The PDK used here is IHP SG13G2 with a modified .lib file: the timing, capacitance and power values were changed, while the .lef, .gds and wire RC files are unchanged. All results below are for the modified .lib, and differ from what the original PDK gives.

===== src/rtl/pipeline_stall_ctrl.sv =====
// Stall/flush controller for an N-stage in-order pipeline. It drives the
// per-stage register enables and bubble strobes, and tracks a valid bit per stage.
module pipeline_stall_ctrl #(
  parameter int STAGES      = 5,
  parameter int EXE_IDX     = 2,
  parameter int FLUSH_DEPTH = 1,
  parameter int MC_W        = 6,
  parameter int CNT_W       = 32
) (
  input  logic              clk,
  input  logic              reset,
  input  logic              ena,
  input  logic              load_use_hazard,
  input  logic              mc_start,
  input  logic [MC_W-1:0]   mc_cycles,
  input  logic              flush_req,
  output logic [STAGES-1:0] stage_ena,
  output logic [STAGES-1:0] stage_bubble,
  output logic [STAGES-1:0] stage_valid,
  output logic              mc_busy,
  output logic [CNT_W-1:0]  stall_cnt
);

  typedef enum logic {
    IDLE = 1'b0,
    BUSY = 1'b1
  } mc_state_t;

  mc_state_t         mc_state;
  logic [MC_W-1:0]   mc_cnt;
  logic              mc_done;
  logic              flush_pend;
  logic [STAGES-1:0] valid_q;

  logic              launch;
  logic              hold;
  logic              flush_eff;
  logic              load_use;
  logic              exe_advance;
  logic [STAGES-1:0] ena_n;
  logic [STAGES-1:0] bub_n;

  // Priority: multi-cycle hold, then flush, then load-use interlock.
  always_comb begin
    launch    = (mc_state == IDLE) && ena && mc_start && valid_q[EXE_IDX] &&
                (mc_cycles != '0) && !mc_done;
    hold      = launch || (mc_state == BUSY);
    flush_eff = (flush_req || flush_pend) && !hold && ena;
    load_use  = load_use_hazard && valid_q[1] && !hold;
    ena_n     = '0;
    bub_n     = '0;
    if (reset && ena) begin
      ena_n = '1;
      if (hold) begin
        for (int i = 0; i <= EXE_IDX; i++) ena_n[i] = 1'b0;
        bub_n[EXE_IDX+1] = 1'b1;
      end else if (flush_eff) begin
        for (int i = 1; i <= FLUSH_DEPTH; i++) bub_n[i] = 1'b1;
      end else if (load_use) begin
        for (int i = 0; i < EXE_IDX; i++) ena_n[i] = 1'b0;
        bub_n[EXE_IDX] = 1'b1;
      end
    end
  end

  assign stage_ena    = ena_n;
  assign stage_bubble = bub_n;
  assign mc_busy      = reset && hold;
  assign stage_valid  = valid_q;
  assign exe_advance  = ena_n[EXE_IDX+1] && !bub_n[EXE_IDX+1];

  always_ff @(posedge clk or negedge reset) begin
    if (!reset) begin
      valid_q <= '0;
    end else begin
      if (ena_n[0]) valid_q[0] <= 1'b1;
      for (int i = 1; i < STAGES; i++)
        if (ena_n[i]) valid_q[i] <= bub_n[i] ? 1'b0 : valid_q[i-1];
    end
  end

  // mc_done blocks a relaunch of the instruction that just finished its hold
  // until it has moved past the execute register.
  always_ff @(posedge clk or negedge reset) begin
    if (!reset) begin
      mc_state <= IDLE;
      mc_cnt   <= '0;
      mc_done  <= 1'b0;
    end else if (ena) begin
      case (mc_state)
        IDLE: begin
          if (launch) begin
            mc_cnt <= mc_cycles - MC_W'(1);
            if (mc_cycles == MC_W'(1)) mc_done <= 1'b1;
            else mc_state <= BUSY;
          end
        end
        BUSY: begin
          mc_cnt <= mc_cnt - MC_W'(1);
          if (mc_cnt == MC_W'(1)) begin
            mc_state <= IDLE;
            mc_done  <= 1'b1;
          end
        end
        default: mc_state <= IDLE;
      endcase
      if (exe_advance) mc_done <= 1'b0;
    end
  end

  always_ff @(posedge clk or negedge reset) begin
    if (!reset) begin
      flush_pend <= 1'b0;
      stall_cnt  <= '0;
    end else begin
      flush_pend <= flush_eff ? 1'b0 : (flush_pend || flush_req);
      if (ena && !ena_n[0] && (stall_cnt != '1))
        stall_cnt <= stall_cnt + CNT_W'(1);
    end
  end

endmodule


===== config.mk =====
export PLATFORM = ihp-sg13g2
export DESIGN_NAME = pipeline_stall_ctrl
export DESIGN_NICKNAME = d
export VERILOG_FILES = /design/src/rtl/pipeline_stall_ctrl.sv
export SDC_FILE = /design/constraint.sdc
export NUM_CORES = 1
export LEC_CHECK = 0
export ABC_AREA = 1
export BUFFER_PORTS_ARGS = -buffer_cell sg13g2_buf_2
export CELL_PAD_IN_SITES_DETAIL_PLACEMENT = 0
export CELL_PAD_IN_SITES_GLOBAL_PLACEMENT = 1
export CORE_ASPECT_RATIO = 1.2
export CORE_MARGIN = 22
export CORE_UTILIZATION = 46
export CTS_CLUSTER_SIZE = 4
export DETAILED_ROUTE_END_ITERATION = 7
export GPL_TIMING_DRIVEN = 0
export LIB_FILES = /design/modified/sg13g2_stdcell_typ_1p20V_25C.lib
export PLACE_DENSITY_LB_ADDON = 0.1
export SLEW_MARGIN = 15
export SYNTH_ARGS = -nofsm -noshare
export SYNTH_HDL_FRONTEND = slang
export SYNTH_SLANG_ARGS = --single-unit

===== constraint.sdc =====
create_clock -name clk -period 4.6 [get_ports clk]
set_clock_uncertainty 0.1 [all_clocks]
set_input_delay 1.38 -clock clk [delete_from_list [all_inputs] [get_ports clk]]
set_output_delay 1.38 -clock clk [all_outputs]
set_load 0.005 [all_outputs]

===== ihp-sg13g2_excerpts/config.mk =====
# Excerpt of ihp-sg13g2/config.mk
# The design's config.mk overrides what is set with ?=.
export DONT_USE_CELLS += \
sg13g2_lgcp_1 \
sg13g2_sighold \
sg13g2_slgcp_1 \
sg13g2_dfrbp_2
export IO_PLACER_V ?= Metal2
export IO_PLACER_H ?= Metal3
export MIN_ROUTING_LAYER    ?= Metal2
export MAX_ROUTING_LAYER    ?= Metal5

===== ihp-sg13g2_excerpts/tech.lef =====
# Excerpt of ihp-sg13g2/lef/sg13g2_tech.lef
LAYER Metal1
  TYPE ROUTING ;
  DIRECTION HORIZONTAL ;
  PITCH 0.42 ;
  WIDTH 0.16 ;
END Metal1
LAYER Metal2
  TYPE ROUTING ;
  DIRECTION VERTICAL ;
  PITCH 0.48 ;
  WIDTH 0.20 ;
END Metal2
LAYER Metal3
  TYPE ROUTING ;
  DIRECTION HORIZONTAL ;
  PITCH 0.42 ;
  WIDTH 0.20 ;
END Metal3
LAYER Metal4
  TYPE ROUTING ;
  DIRECTION VERTICAL ;
  PITCH 0.48 ;
  WIDTH 0.20 ;
END Metal4
LAYER Metal5
  TYPE ROUTING ;
  DIRECTION HORIZONTAL ;
  PITCH 0.42 ;
  WIDTH 0.20 ;
END Metal5
# Excerpt of ihp-sg13g2/lef/sg13g2_stdcell.lef
SITE CoreSite
  CLASS CORE ;
  SIZE 0.48 BY 3.78 ;
END CoreSite

===== ihp-sg13g2_excerpts/setRC.tcl =====
# Excerpt of ihp-sg13g2/setRC.tcl
# kohm/um and pF/um, for estimates until the routed wires are extracted.
set_layer_rc -layer Metal2 -resistance 2.53519E-03 -capacitance 1.69121E-04
set_layer_rc -layer Metal3 -resistance 1.54329E-03 -capacitance 1.82832E-04
set_layer_rc -layer Metal4 -resistance 6.31424E-04 -capacitance 1.66454E-04
set_layer_rc -layer Metal5 -resistance 6.84051E-04 -capacitance 8.57431E-05
set_wire_rc -signal -resistance 2.07259E-03 -capacitance 1.73072E-04
set_wire_rc -clock -resistance 2.48603E-03 -capacitance 1.44812E-04

===== ihp-sg13g2_excerpts/modified/cells.lib =====
/* modified .lib: these are not the original PDK's values */
/* Excerpt of the modified library that the flow read. Cells: for some kinds of gate, the type with
   the most total area after synthesis. Some cells of the worst setup path after synthesis are
   included. Delay tables are given for some arcs of that path, cut to the rows and columns near its
   slews and loads. The other tables are samples, cut to their first index points. Other cells,
   attributes and tables are omitted. */
/* /design/modified/sg13g2_stdcell_typ_1p20V_25C.lib (modified) */
library (sg13g2_stdcell_typ_1p20V_25C) {
  delay_model : table_lookup;
  capacitive_load_unit (1,pf);
  leakage_power_unit : "1pW";
  time_unit : "1ns";
  voltage_unit : "1V";
  nom_voltage : 1.2;
  power_lut_template (POWER_7x7ds1) {
    variable_1 : input_transition_time;
    variable_2 : total_output_net_capacitance;
  }
  lu_table_template (TIMING_DELAY_7x7ds1) {
    variable_1 : input_net_transition;
    variable_2 : total_output_net_capacitance;
  }
  power_lut_template (passive_POWER_7x1ds1) {
    variable_1 : input_transition_time;
  }
  cell (sg13g2_a21oi_1) {
    area : 9.072;
    cell_leakage_power : 104.174;
    pin (Y) {
      direction : "output";
      function : "!((A1*A2)+B1)";
      timing () {
        related_pin : "A1";
        timing_sense : negative_unate;
        timing_type : combinational;
        cell_rise (TIMING_DELAY_7x7ds1) {
          index_1 ("0.0186, 0.0966");
          index_2 ("0.001, 0.0234, 0.039");
          values ( \
            "0.0300225, 0.11437, 0.171991", \
            "0.0464946, 0.135144, 0.193036" \
          );
        }
      }
    }
    pin (A1) {
      direction : "input";
      capacitance : 0.00349615;
      rise_capacitance : 0.00346367;
      fall_capacitance : 0.00352863;
    }
    pin (A2) {
      direction : "input";
      capacitance : 0.00353741;
      rise_capacitance : 0.00359115;
      fall_capacitance : 0.00348367;
    }
    pin (B1) {
      direction : "input";
      capacitance : 0.00333882;
      rise_capacitance : 0.00342061;
      fall_capacitance : 0.00325704;
    }
  }
  cell (sg13g2_and2_1) {
    area : 9.072;
    cell_leakage_power : 144.491;
    pin (X) {
      direction : "output";
      function : "(A*B)";
      timing () {
        related_pin : "A";
        timing_sense : positive_unate;
        timing_type : combinational;
        cell_rise (TIMING_DELAY_7x7ds1) {
          index_1 ("0.0186, 0.0966, 0.174");
          index_2 ("0.001, 0.0234");
          values ( \
            "0.0444193, 0.0905049", \
            "0.0659864, 0.112724", \
            "0.0801394, 0.127431" \
          );
        }
      }
    }
    pin (A) {
      direction : "input";
      capacitance : 0.00305107;
      rise_capacitance : 0.00305324;
      fall_capacitance : 0.00304889;
    }
    pin (B) {
      direction : "input";
      capacitance : 0.00304334;
      rise_capacitance : 0.0031074;
      fall_capacitance : 0.00297929;
    }
  }
  cell (sg13g2_buf_1) {
    area : 7.2576;
    pin (X) {
      direction : "output";
      function : "A";
      timing () {
        related_pin : "A";
        timing_sense : positive_unate;
        timing_type : combinational;
        cell_rise (TIMING_DELAY_7x7ds1) {
          index_1 ("0.0186, 0.0966");
          index_2 ("0.001, 0.0234");
          values ( \
            "0.0437368, 0.101477", \
            "0.0730174, 0.131321" \
          );
        }
      }
    }
    pin (A) {
      direction : "input";
      capacitance : 0.00303294;
      rise_capacitance : 0.00307226;
      fall_capacitance : 0.00299363;
    }
  }
  cell (sg13g2_buf_8) {
    area : 23.5872;
    cell_leakage_power : 734.251;
    pin (X) {
      direction : "output";
      function : "A";
    }
    pin (A) {
      direction : "input";
      capacitance : 0.0114781;
      rise_capacitance : 0.0116699;
      fall_capacitance : 0.0112864;
    }
  }
  cell (sg13g2_dfrbpq_1) {
    area : 48.9888;
    cell_leakage_power : 357.361;
    pin (Q) {
      direction : "output";
      function : "IQ";
      timing () {
        related_pin : "CLK";
        timing_sense : non_unate;
        timing_type : rising_edge;
        cell_rise (TIMING_DELAY_7x7ds1) {
          index_1 ("0.0186, 0.0966, 0.174");
          index_2 ("0.001, 0.0234");
          values ( \
            "0.171943, 0.243712", \
            "0.213271, 0.285672", \
            "0.241507, 0.313775" \
          );
        }
      }
    }
    pin (CLK) {
      direction : "input";
      capacitance : 0.00362828;
      rise_capacitance : 0.00388985;
      fall_capacitance : 0.00332312;
      internal_power () {
        rise_power (passive_POWER_7x1ds1) {
          index_1 ("0.0186, 0.0966, 0.174");
          values ( \
            "0.00740136, 0.00714254, 0.00716022" \
          );
        }
      }
    }
    pin (D) {
      direction : "input";
      capacitance : 0.0018597;
      rise_capacitance : 0.00184648;
      fall_capacitance : 0.00187293;
    }
    pin (RESET_B) {
      direction : "input";
      capacitance : 0.00666352;
      rise_capacitance : 0.00667653;
      fall_capacitance : 0.00665268;
    }
    ff (IQ,IQN) {
      clear : "RESET_B'";
      clocked_on : "CLK";
      next_state : "D";
    }
  }
  cell (sg13g2_inv_1) {
    area : 5.4432;
    cell_leakage_power : 48.5125;
    pin (Y) {
      direction : "output";
      function : "!(A)";
      timing () {
        related_pin : "A";
        timing_sense : negative_unate;
        timing_type : combinational;
        cell_rise (TIMING_DELAY_7x7ds1) {
          index_1 ("0.0186, 0.0966, 0.174");
          index_2 ("0.001, 0.0234, 0.039");
          values ( \
            "0.0185082, 0.0764072, 0.115323", \
            "0.0358501, 0.114641, 0.155108", \
            "0.0445134, 0.144927, 0.190113" \
          );
        }
      }
    }
    pin (A) {
      direction : "input";
      capacitance : 0.0028101;
      rise_capacitance : 0.00286082;
      fall_capacitance : 0.0027594;
    }
  }
  cell (sg13g2_nand2_1) {
    area : 7.2576;
    cell_leakage_power : 74.746;
    pin (Y) {
      direction : "output";
      function : "!(A*B)";
      timing () {
        related_pin : "A";
        timing_sense : negative_unate;
        timing_type : combinational;
        cell_fall (TIMING_DELAY_7x7ds1) {
          index_1 ("0.0186, 0.0966, 0.174, 0.3294, 0.6408");
          index_2 ("0.001, 0.0234, 0.039");
          values ( \
            "0.0202, 0.0831751, 0.125882", \
            "0.0354639, 0.110951, 0.154219", \
            "0.0440677, 0.134803, 0.181027", \
            "0.0558338, 0.172294, 0.226522", \
            "0.0725195, 0.227616, 0.296807" \
          );
        }
      }
      internal_power () {
        related_pin : "B";
        rise_power (POWER_7x7ds1) {
          index_1 ("0.0186, 0.0966");
          index_2 ("0.001, 0.0234, 0.039");
          values ( \
            "0.0022826, 0.00245524, 0.00242636", \
            "0.00210409, 0.00229595, 0.00230203" \
          );
        }
      }
    }
    pin (A) {
      direction : "input";
      capacitance : 0.00274163;
      rise_capacitance : 0.00278126;
      fall_capacitance : 0.00270201;
    }
    pin (B) {
      direction : "input";
      capacitance : 0.00282921;
      rise_capacitance : 0.00294123;
      fall_capacitance : 0.00271719;
    }
  }
  cell (sg13g2_nor2_1) {
    area : 7.2576;
    cell_leakage_power : 101.167;
    pin (Y) {
      direction : "output";
      function : "!(A+B)";
      timing () {
        related_pin : "B";
        timing_sense : negative_unate;
        timing_type : combinational;
        cell_rise (TIMING_DELAY_7x7ds1) {
          index_1 ("0.0186, 0.0966, 0.174");
          index_2 ("0.001, 0.0234, 0.039");
          values ( \
            "0.0318993, 0.151096, 0.232179", \
            "0.0524865, 0.182869, 0.264043", \
            "0.0636068, 0.212804, 0.295136" \
          );
        }
      }
    }
    pin (A) {
      direction : "input";
      capacitance : 0.00361841;
      rise_capacitance : 0.00358449;
      fall_capacitance : 0.00365232;
    }
    pin (B) {
      direction : "input";
      capacitance : 0.00347368;
      rise_capacitance : 0.0035614;
      fall_capacitance : 0.00338595;
    }
  }
  cell (sg13g2_o21ai_1) {
    area : 9.072;
    cell_leakage_power : 88.648;
    pin (Y) {
      direction : "output";
      function : "!((A1+A2)*B1)";
      timing () {
        related_pin : "A1";
        timing_sense : negative_unate;
        timing_type : combinational;
        cell_rise (TIMING_DELAY_7x7ds1) {
          index_1 ("0.0186, 0.0966");
          index_2 ("0.001, 0.0234");
          values ( \
            "0.046789, 0.156539", \
            "0.0667438, 0.179222" \
          );
        }
      }
      internal_power () {
        related_pin : "B1";
        rise_power (POWER_7x7ds1) {
          index_1 ("0.0186, 0.0966");
          index_2 ("0.001, 0.0234, 0.039");
          values ( \
            "0.00172614, 0.00224959, 0.00224182", \
            "0.00156982, 0.00200902, 0.00204874" \
          );
        }
      }
    }
    pin (A1) {
      direction : "input";
      capacitance : 0.0030344;
      rise_capacitance : 0.00311776;
      fall_capacitance : 0.00295103;
    }
    pin (A2) {
      direction : "input";
      capacitance : 0.00300654;
      rise_capacitance : 0.00317479;
      fall_capacitance : 0.00283829;
    }
    pin (B1) {
      direction : "input";
      capacitance : 0.00288867;
      rise_capacitance : 0.00296966;
      fall_capacitance : 0.00280768;
    }
  }
  cell (sg13g2_tielo) {
    area : 7.2576;
    cell_leakage_power : 43.386;
    pin (L_LO) {
      direction : "output";
      function : "0";
    }
  }
  cell (sg13g2_xnor2_1) {
    area : 14.5152;
    cell_leakage_power : 239.563;
    pin (Y) {
      direction : "output";
      function : "!(A^B)";
      timing () {
        related_pin : "A";
        timing_sense : non_unate;
        timing_type : combinational;
        cell_rise (TIMING_DELAY_7x7ds1) {
          index_1 ("0.0186, 0.0966, 0.174");
          index_2 ("0.001, 0.0234");
          values ( \
            "0.0538521, 0.184551", \
            "0.0811184, 0.216397", \
            "0.0980567, 0.243903" \
          );
        }
      }
    }
    pin (A) {
      direction : "input";
      capacitance : 0.00657749;
      rise_capacitance : 0.00661633;
      fall_capacitance : 0.00653866;
    }
    pin (B) {
      direction : "input";
      capacitance : 0.00595332;
      rise_capacitance : 0.00597824;
      fall_capacitance : 0.0059284;
    }
  }
}

Results with the modified .lib:
Word-level counts from Yosys, hierarchy flattened
Cells that the tools add are included.
{ "classes": {"n_eq_ne": 7, "n_bitwise": 1, "add_sub_neg": 3, "mux": 26, "n_reduce_logical": 23} }
{ "ops": {"columns": ["operator", "n"], "rows": [
  ["$add A32 B1 Y32 const B", 1],
  ["$ne A32 B32 Y1 const B", 1],
  ["$mux W1", 16],
  ["$logic_and A1 B1 Y1", 14],
  ["$eq A6 B1 Y1 const B", 2],
  ["$pmux W6 S2", 1],
  ["$sub A6 B1 Y6 const B", 2],
  ["$mux W2", 4],
  ["$mux W6", 1],
  ["$reduce_bool A6 Y1", 1],
  ["$mux W5", 1],
  ["$logic_not A1 Y1", 4],
  ["$pmux W1 S2", 2],
  ["$reduce_and A4 Y1", 1],
  ["$mux W3", 1],
  ["$ne A3 B1 Y1 const B", 1],
  ["$ne A3 B2 Y1 const B", 1],
  ["$ne A3 B3 Y1 const B", 1],
  ["$logic_or A1 B1 Y1", 2],
  ["$ne A2 B2 Y1 const B", 1],
  ["$reduce_and A2 Y1", 1],
  ["$not A1 Y1", 1]
]} }
{ "word_totals": {"output_inout_bits": 48, "register_bits": 46, "wordCells": 70} }

Longest topological paths before layout
{ "logic_depth": {"depth_word": 17, "depth_mapped": 18} }

Worst setup path after synthesis
OpenSTA, ideal clock, no wires.
{ "synth_path": {"path_kind": "input to output", "start": "in mc_cycles[2]", "end": "out stage_ena[1]", "arrival_ps": 2151, "required_time_ps": 3120, "cell_stages": 10, "path_buffers": 1, "path_slack_ps": 969, "cell_sequence": "nor4_1 -> nand2_1 -> nand2_1 -> inv_1 -> nor2_1 -> nand2_1 -> inv_1 -> nand2_1 -> inv_1 -> buf_1"} }
{ "synth_between": {"elab_chain_len": 10, "elab_cells_between_ends": 12, "classes_between": "mux (4); reduce/logical (8)"} }
{ "synth_lines": {"columns": ["element", "line_no", "text"], "rows": [
  ["from (decl)", "15", "input logic [MC_W-1:0] mc_cycles,"],
  ["$reduce_bool A6 Y1 (*)", "46", "(mc_cycles != '0) && !mc_done;"],
  ["$logic_and A1 B1 Y1 (*)", "45", "launch = (mc_state == IDLE) && ena && mc_start && valid_q[EXE_IDX] &&"],
  ["$logic_and A1 B1 Y1 (*)", "46", null],
  ["$logic_or A1 B1 Y1 (*)", "47", "hold = launch || (mc_state == BUSY);"],
  ["$logic_not A1 Y1", "48, 49", null],
  ["$logic_and A1 B1 Y1 (on tied branches)", "49, 48", null],
  ["$mux W2 / $logic_and A1 B1 Y1 (equally long branches)", "59, 48", null],
  ["$mux W2", "57", "end else if (flush_eff) begin"],
  ["$mux W2 (*)", "54", "if (hold) begin"],
  ["$mux W5 (*)", "52", "if (reset && ena) begin"],
  ["to (decl)", "17", "output logic [STAGES-1:0] stage_ena,"]
]} }
Every way passes the cells marked *; elsewhere a longest branch is shown, timed or not.

Worst setup path in the final report
{ "layout_path": {"start": "in mc_cycles[3]", "end": "out stage_ena[1]"} }
The elaborated chain is that of the path after synthesis.

Use of the excerpt's cells after synthesis
{ "synth_cells_by_type": {"columns": ["cell_type", "n", "total_area_um2"], "rows": [
  ["dfrbpq_1", 46, 2253.5],
  ["nand2_1", 65, 471.7],
  ["o21ai_1", 46, 417.3],
  ["inv_1", 54, 293.9],
  ["xnor2_1", 9, 130.6],
  ["nor2_1", 15, 108.9],
  ["a21oi_1", 9, 81.6],
  ["buf_8", 3, 70.8],
  ["buf_1", 5, 36.3],
  ["and2_1", 3, 27.2],
  ["tielo", 1, 7.3],
  ["other types (16)", 69, 776.4],
  ["total", 325, 4675.6]
]} }

Slew, load and delay along the worst setup path after synthesis
OpenSTA, ideal clock, no wires.
{ "synth_path_start": {"path_kind": "input to output", "port_arrival_ns": 1.3800} }
{ "synth_path_arcs": {"columns": ["cell_type", "arc", "edge_in_out", "input_slew_ns", "load_pF", "arc_delay_ns", "out_arrival_ns"], "rows": [
  ["nor4_1", "A -> Y", "fall -> rise", 0.0000, 0.0057, 0.1492, 1.5293],
  ["nand2_1", "A -> Y", "rise -> fall", 0.1408, 0.0054, 0.0570, 1.5862],
  ["nand2_1", "A -> Y", "fall -> rise", 0.0429, 0.0060, 0.0302, 1.6164],
  ["inv_1", "A -> Y", "rise -> fall", 0.0275, 0.0061, 0.0312, 1.6476],
  ["nor2_1", "B -> Y", "fall -> rise", 0.0241, 0.0228, 0.1500, 1.7976],
  ["nand2_1", "A -> Y", "rise -> fall", 0.1830, 0.0082, 0.0742, 1.8718],
  ["inv_1", "A -> Y", "fall -> rise", 0.0572, 0.0169, 0.0756, 1.9474],
  ["nand2_1", "B -> Y", "rise -> fall", 0.0729, 0.0084, 0.0574, 2.0048],
  ["inv_1", "A -> Y", "fall -> rise", 0.0427, 0.0176, 0.0715, 2.0763],
  ["buf_1", "A -> X", "rise -> rise", 0.0733, 0.0050, 0.0746, 2.1509]
]} }
{ "synth_path_end": {"arrival_ns": 2.1509, "required_time_ns": 3.1200, "path_slack_ns": 0.9691} }

Results with the modified .lib:
==> impl_summary.log <==
INFO  metric clock_tree.buffer_depth = 2
INFO  metric syn-mean-instance-area = 14.4 um^2
INFO  metric synth_top_area_cell = sg13g2_dfrbpq_1
INFO  metric cp_peak_stage_delay = 0.21 ns
INFO  metric drv_slew = 0
INFO  metric detail_route.iter0.violations = 76
INFO  metric synth_cell_type_count = 27
INFO  metric htree_levels = 3
INFO  metric holdCritPathClass = flop to flop
INFO  metric drt_drc_violations_left = 0
INFO  metric cts-buffers-inserted = 9
INFO  metric postPlaceCellArea = 5310 um^2
INFO  metric finalInstanceArea = 5460 um^2
INFO  metric metal2_length = 4900 um
INFO  metric synth_seq_cells = 46
INFO  metric latest_clock_arrival_within_the_worst_skew_pair = 0.21 ns
INFO  metric cp_data_required_time = 3.12 ns
INFO  metric powerDensity = 170 nW/um^2
INFO  metric initial_core_util = 0.465
INFO  metric chipWidth = 136 um
INFO  metric outcome = finished, final reports clean
INFO  metric layout_cell_share_with_drive_strength_beyond_1 = 0.198
INFO  metric synthTopCellsByCount = sg13g2_nand2_1 (65), sg13g2_inv_1 (54), sg13g2_dfrbpq_1 (46), sg13g2_o21ai_1 (46), sg13g2_nor2_1 (15)
INFO  metric synth-warning-count = 1
INFO  metric drv_fanout = 0
INFO  metric ctsHoldBuffers = 0
INFO  metric cell_chain_critical_path = buf_2 -> nor4_1 -> nand2_1 -> nand2_1 -> inv_1 -> nor2_1 -> nand2_1 -> inv_1 -> nand2_1 -> inv_1 -> buf_1 -> buf_2
INFO  metric grt_max_degree = 9
INFO  metric global_route_wire_length_before_repair = 14200 um
INFO  metric maxClockFrequency = 250 MHz
INFO  metric finalSetupViolCount = 0
INFO  metric grt-ovfl-total = 0
INFO  metric finalCritPeriodShare = 0.868
INFO  metric core-area = 10100 um^2
INFO  metric cp.arrival = 2.51 ns
INFO  metric synth_top_flop_cell = sg13g2_dfrbpq_1
INFO  metric total_power = 0.926 mW
INFO  metric route.metal4.wl = 117 um
INFO  metric netlist_area = 4680 um^2
INFO  metric post_cts_resize_count = 0
INFO  metric routed_via_density = 5.45
INFO  metric antenna_found_initial = 0
INFO  metric io_buffer_count = 57
INFO  metric root_buffer = sg13g2_buf_4
INFO  metric rsz0062_at_grt = false
INFO  metric timing.final.crit_period = 3.99 ns
INFO  metric cpMaxStageDelayCell = sg13g2_nor2_1
INFO  metric vdd.ir_drop.worst = 2.63 mV
INFO  metric die_h = 154 um
INFO  metric total_count_of_hold_check_failures_in_the_final_report = 0
INFO  metric globalplace.congestion = 0.513
INFO  metric startpoint_type = input pin
INFO  metric worst_pin_slew = 0.300 ns
INFO  metric design.die.area = 21000 um^2
INFO  metric post-synth-top-count-cell = sg13g2_nand2_1
INFO  metric layout.nets = 421
INFO  metric ys_top_cells_by_area = sg13g2_dfrbpq_1 (48%), sg13g2_nand2_1 (10%), sg13g2_o21ai_1 (8.9%)
INFO  metric antenna_cells = 0
INFO  metric via_count_of_the_first_global_routing_pass = 2295
INFO  metric firstDrtPassIters = 4
INFO  metric clkSlewWorstSetupHoldPaths = 0.04 ns
INFO  metric area_delta_synth_final = 16.7%
INFO  metric place.detailed.hpwl = 7110 um
INFO  metric cts_tree = built
INFO  metric postRouteAntennaNets = 0
INFO  metric route.metal3.wl = 3740 um
INFO  metric globalRouteTotalUtil = 0.0608
INFO  metric wirelength = 8760 um
INFO  metric cp_common_cell = sg13g2_nand2_1
INFO  metric worst_slew_margin_rel = 0.880
INFO  metric criticalPathCategory = input pin to output pin
INFO  metric fin_tns_setup = 0 ns
INFO  metric synth_top_area_frac = 0.482
INFO  metric post_synth_inst_count = 325
INFO  metric critPathMaxFanout = 7
INFO  metric tapcell.inserted = 0
INFO  metric leakage = 238 nW
INFO  metric post-cts-setup-buffers = 0
INFO  metric sink_count_of_the_clock_tree = 46
INFO  metric synth.yosys.seq_area_share = 0.482
INFO  metric vias = 2229
INFO  metric floorplan.rows = 29
INFO  metric drv_cap = 0
INFO  metric average_routed_wire_per_standard_cell = 21.4 um
INFO  metric worst_setup_path_end_kind = output pin
INFO  metric top_level_ports = 60
[critical path, delay by kind of cell]
| kind | cells | cell delay (ns) |
|---|---|---|
| AND/OR/NAND/NOR | 6 | 0.70 |
| buffers and inverters | 6 | 0.44 |
[cells by family after synthesis]
family,count (synthesis),share of synthesized area
buf+inv,65,0.101
simple gates,139,0.255
compound gates,63,0.127
xor+xnor,11,0.0341
other cells,1,0.00155
flops,46,0.482
[metrics by stage]
stage	util	hold slack [ns]	cells	worst slack, ns
CTS	0.543	0.197	409	0.587
global route	0.543	0.218	409	0.433
detailed placement	0.528	0.183	398	0.598
finish	0.543	0.194	409	0.605
floorplan	-	0.169	326	0.969
global placement	0.517	0.177	383	0.395
[state kept, by name (all words and copies together) (netlist names)]
signal       cells
mc_cnt           6
mc_done          1
stage_valid      5
flush_pend       1
stall_cnt       32
mc_state         1
[path summary, 6_finish.rpt]
| kind | cells past startpoint | slack [ns] | startpoint | to |
|---|---|---|---|---|
| setup reg to reg | 19 | 2.02 | stall_cnt[0] | stall_cnt[20] |
| min in group asynchronous | 2 | 1.36 | reset | stall_cnt[6] |
| hold / removal | 2 | 0.19 | stage_valid[4] | stage_valid[4] |
| setup / recovery | 12 | 0.61 | mc_cycles[3] | stage_ena[1] |
| max in group asynchronous | 3 | 2.71 | reset | stall_cnt[22] |
| hold reg to reg | 2 | 0.19 | stage_valid[4] | stage_valid[4] |
[area by class of cell]
cell class              instances  area [um^2]
fillers                       619         4590
flip-flops and latches         46         2250
multi-input cells             213         1940
repair buffers                 72          626
inverters                      56          319
plain buffers                   9          152
clock buffers                  11          149
tie cells                       2         14.5
[per-layer routing]
metal	global-route usage	up-vias	part of all wire
Metal5	0	-	0
Metal1	-	1247	-
Metal2	0.160	962	0.56
Metal3	0.0906	20	0.43
Metal4	0	0	0.013
[cell usage in the layout, fill, tap and decap left out, drive strengths merged, types with 4 or more instances in the layout]
cell type   n
nor2       17
o21ai      46
a21o        4
nand2b      7
a22oi       4
a21oi       9
xnor2       9
buf        92
nand2      66
nor2b       8
inv        56
nand3      13
dfrbpq     46
nand4      13
nand3b      8
[report_power, final]
group	switching, mW	internal, mW
Combinational	0.137	0.116
Sequential	0.0527	0.445
Clock	0.0999	0.0741
Note: power is estimated with default switching activity, not from simulation.
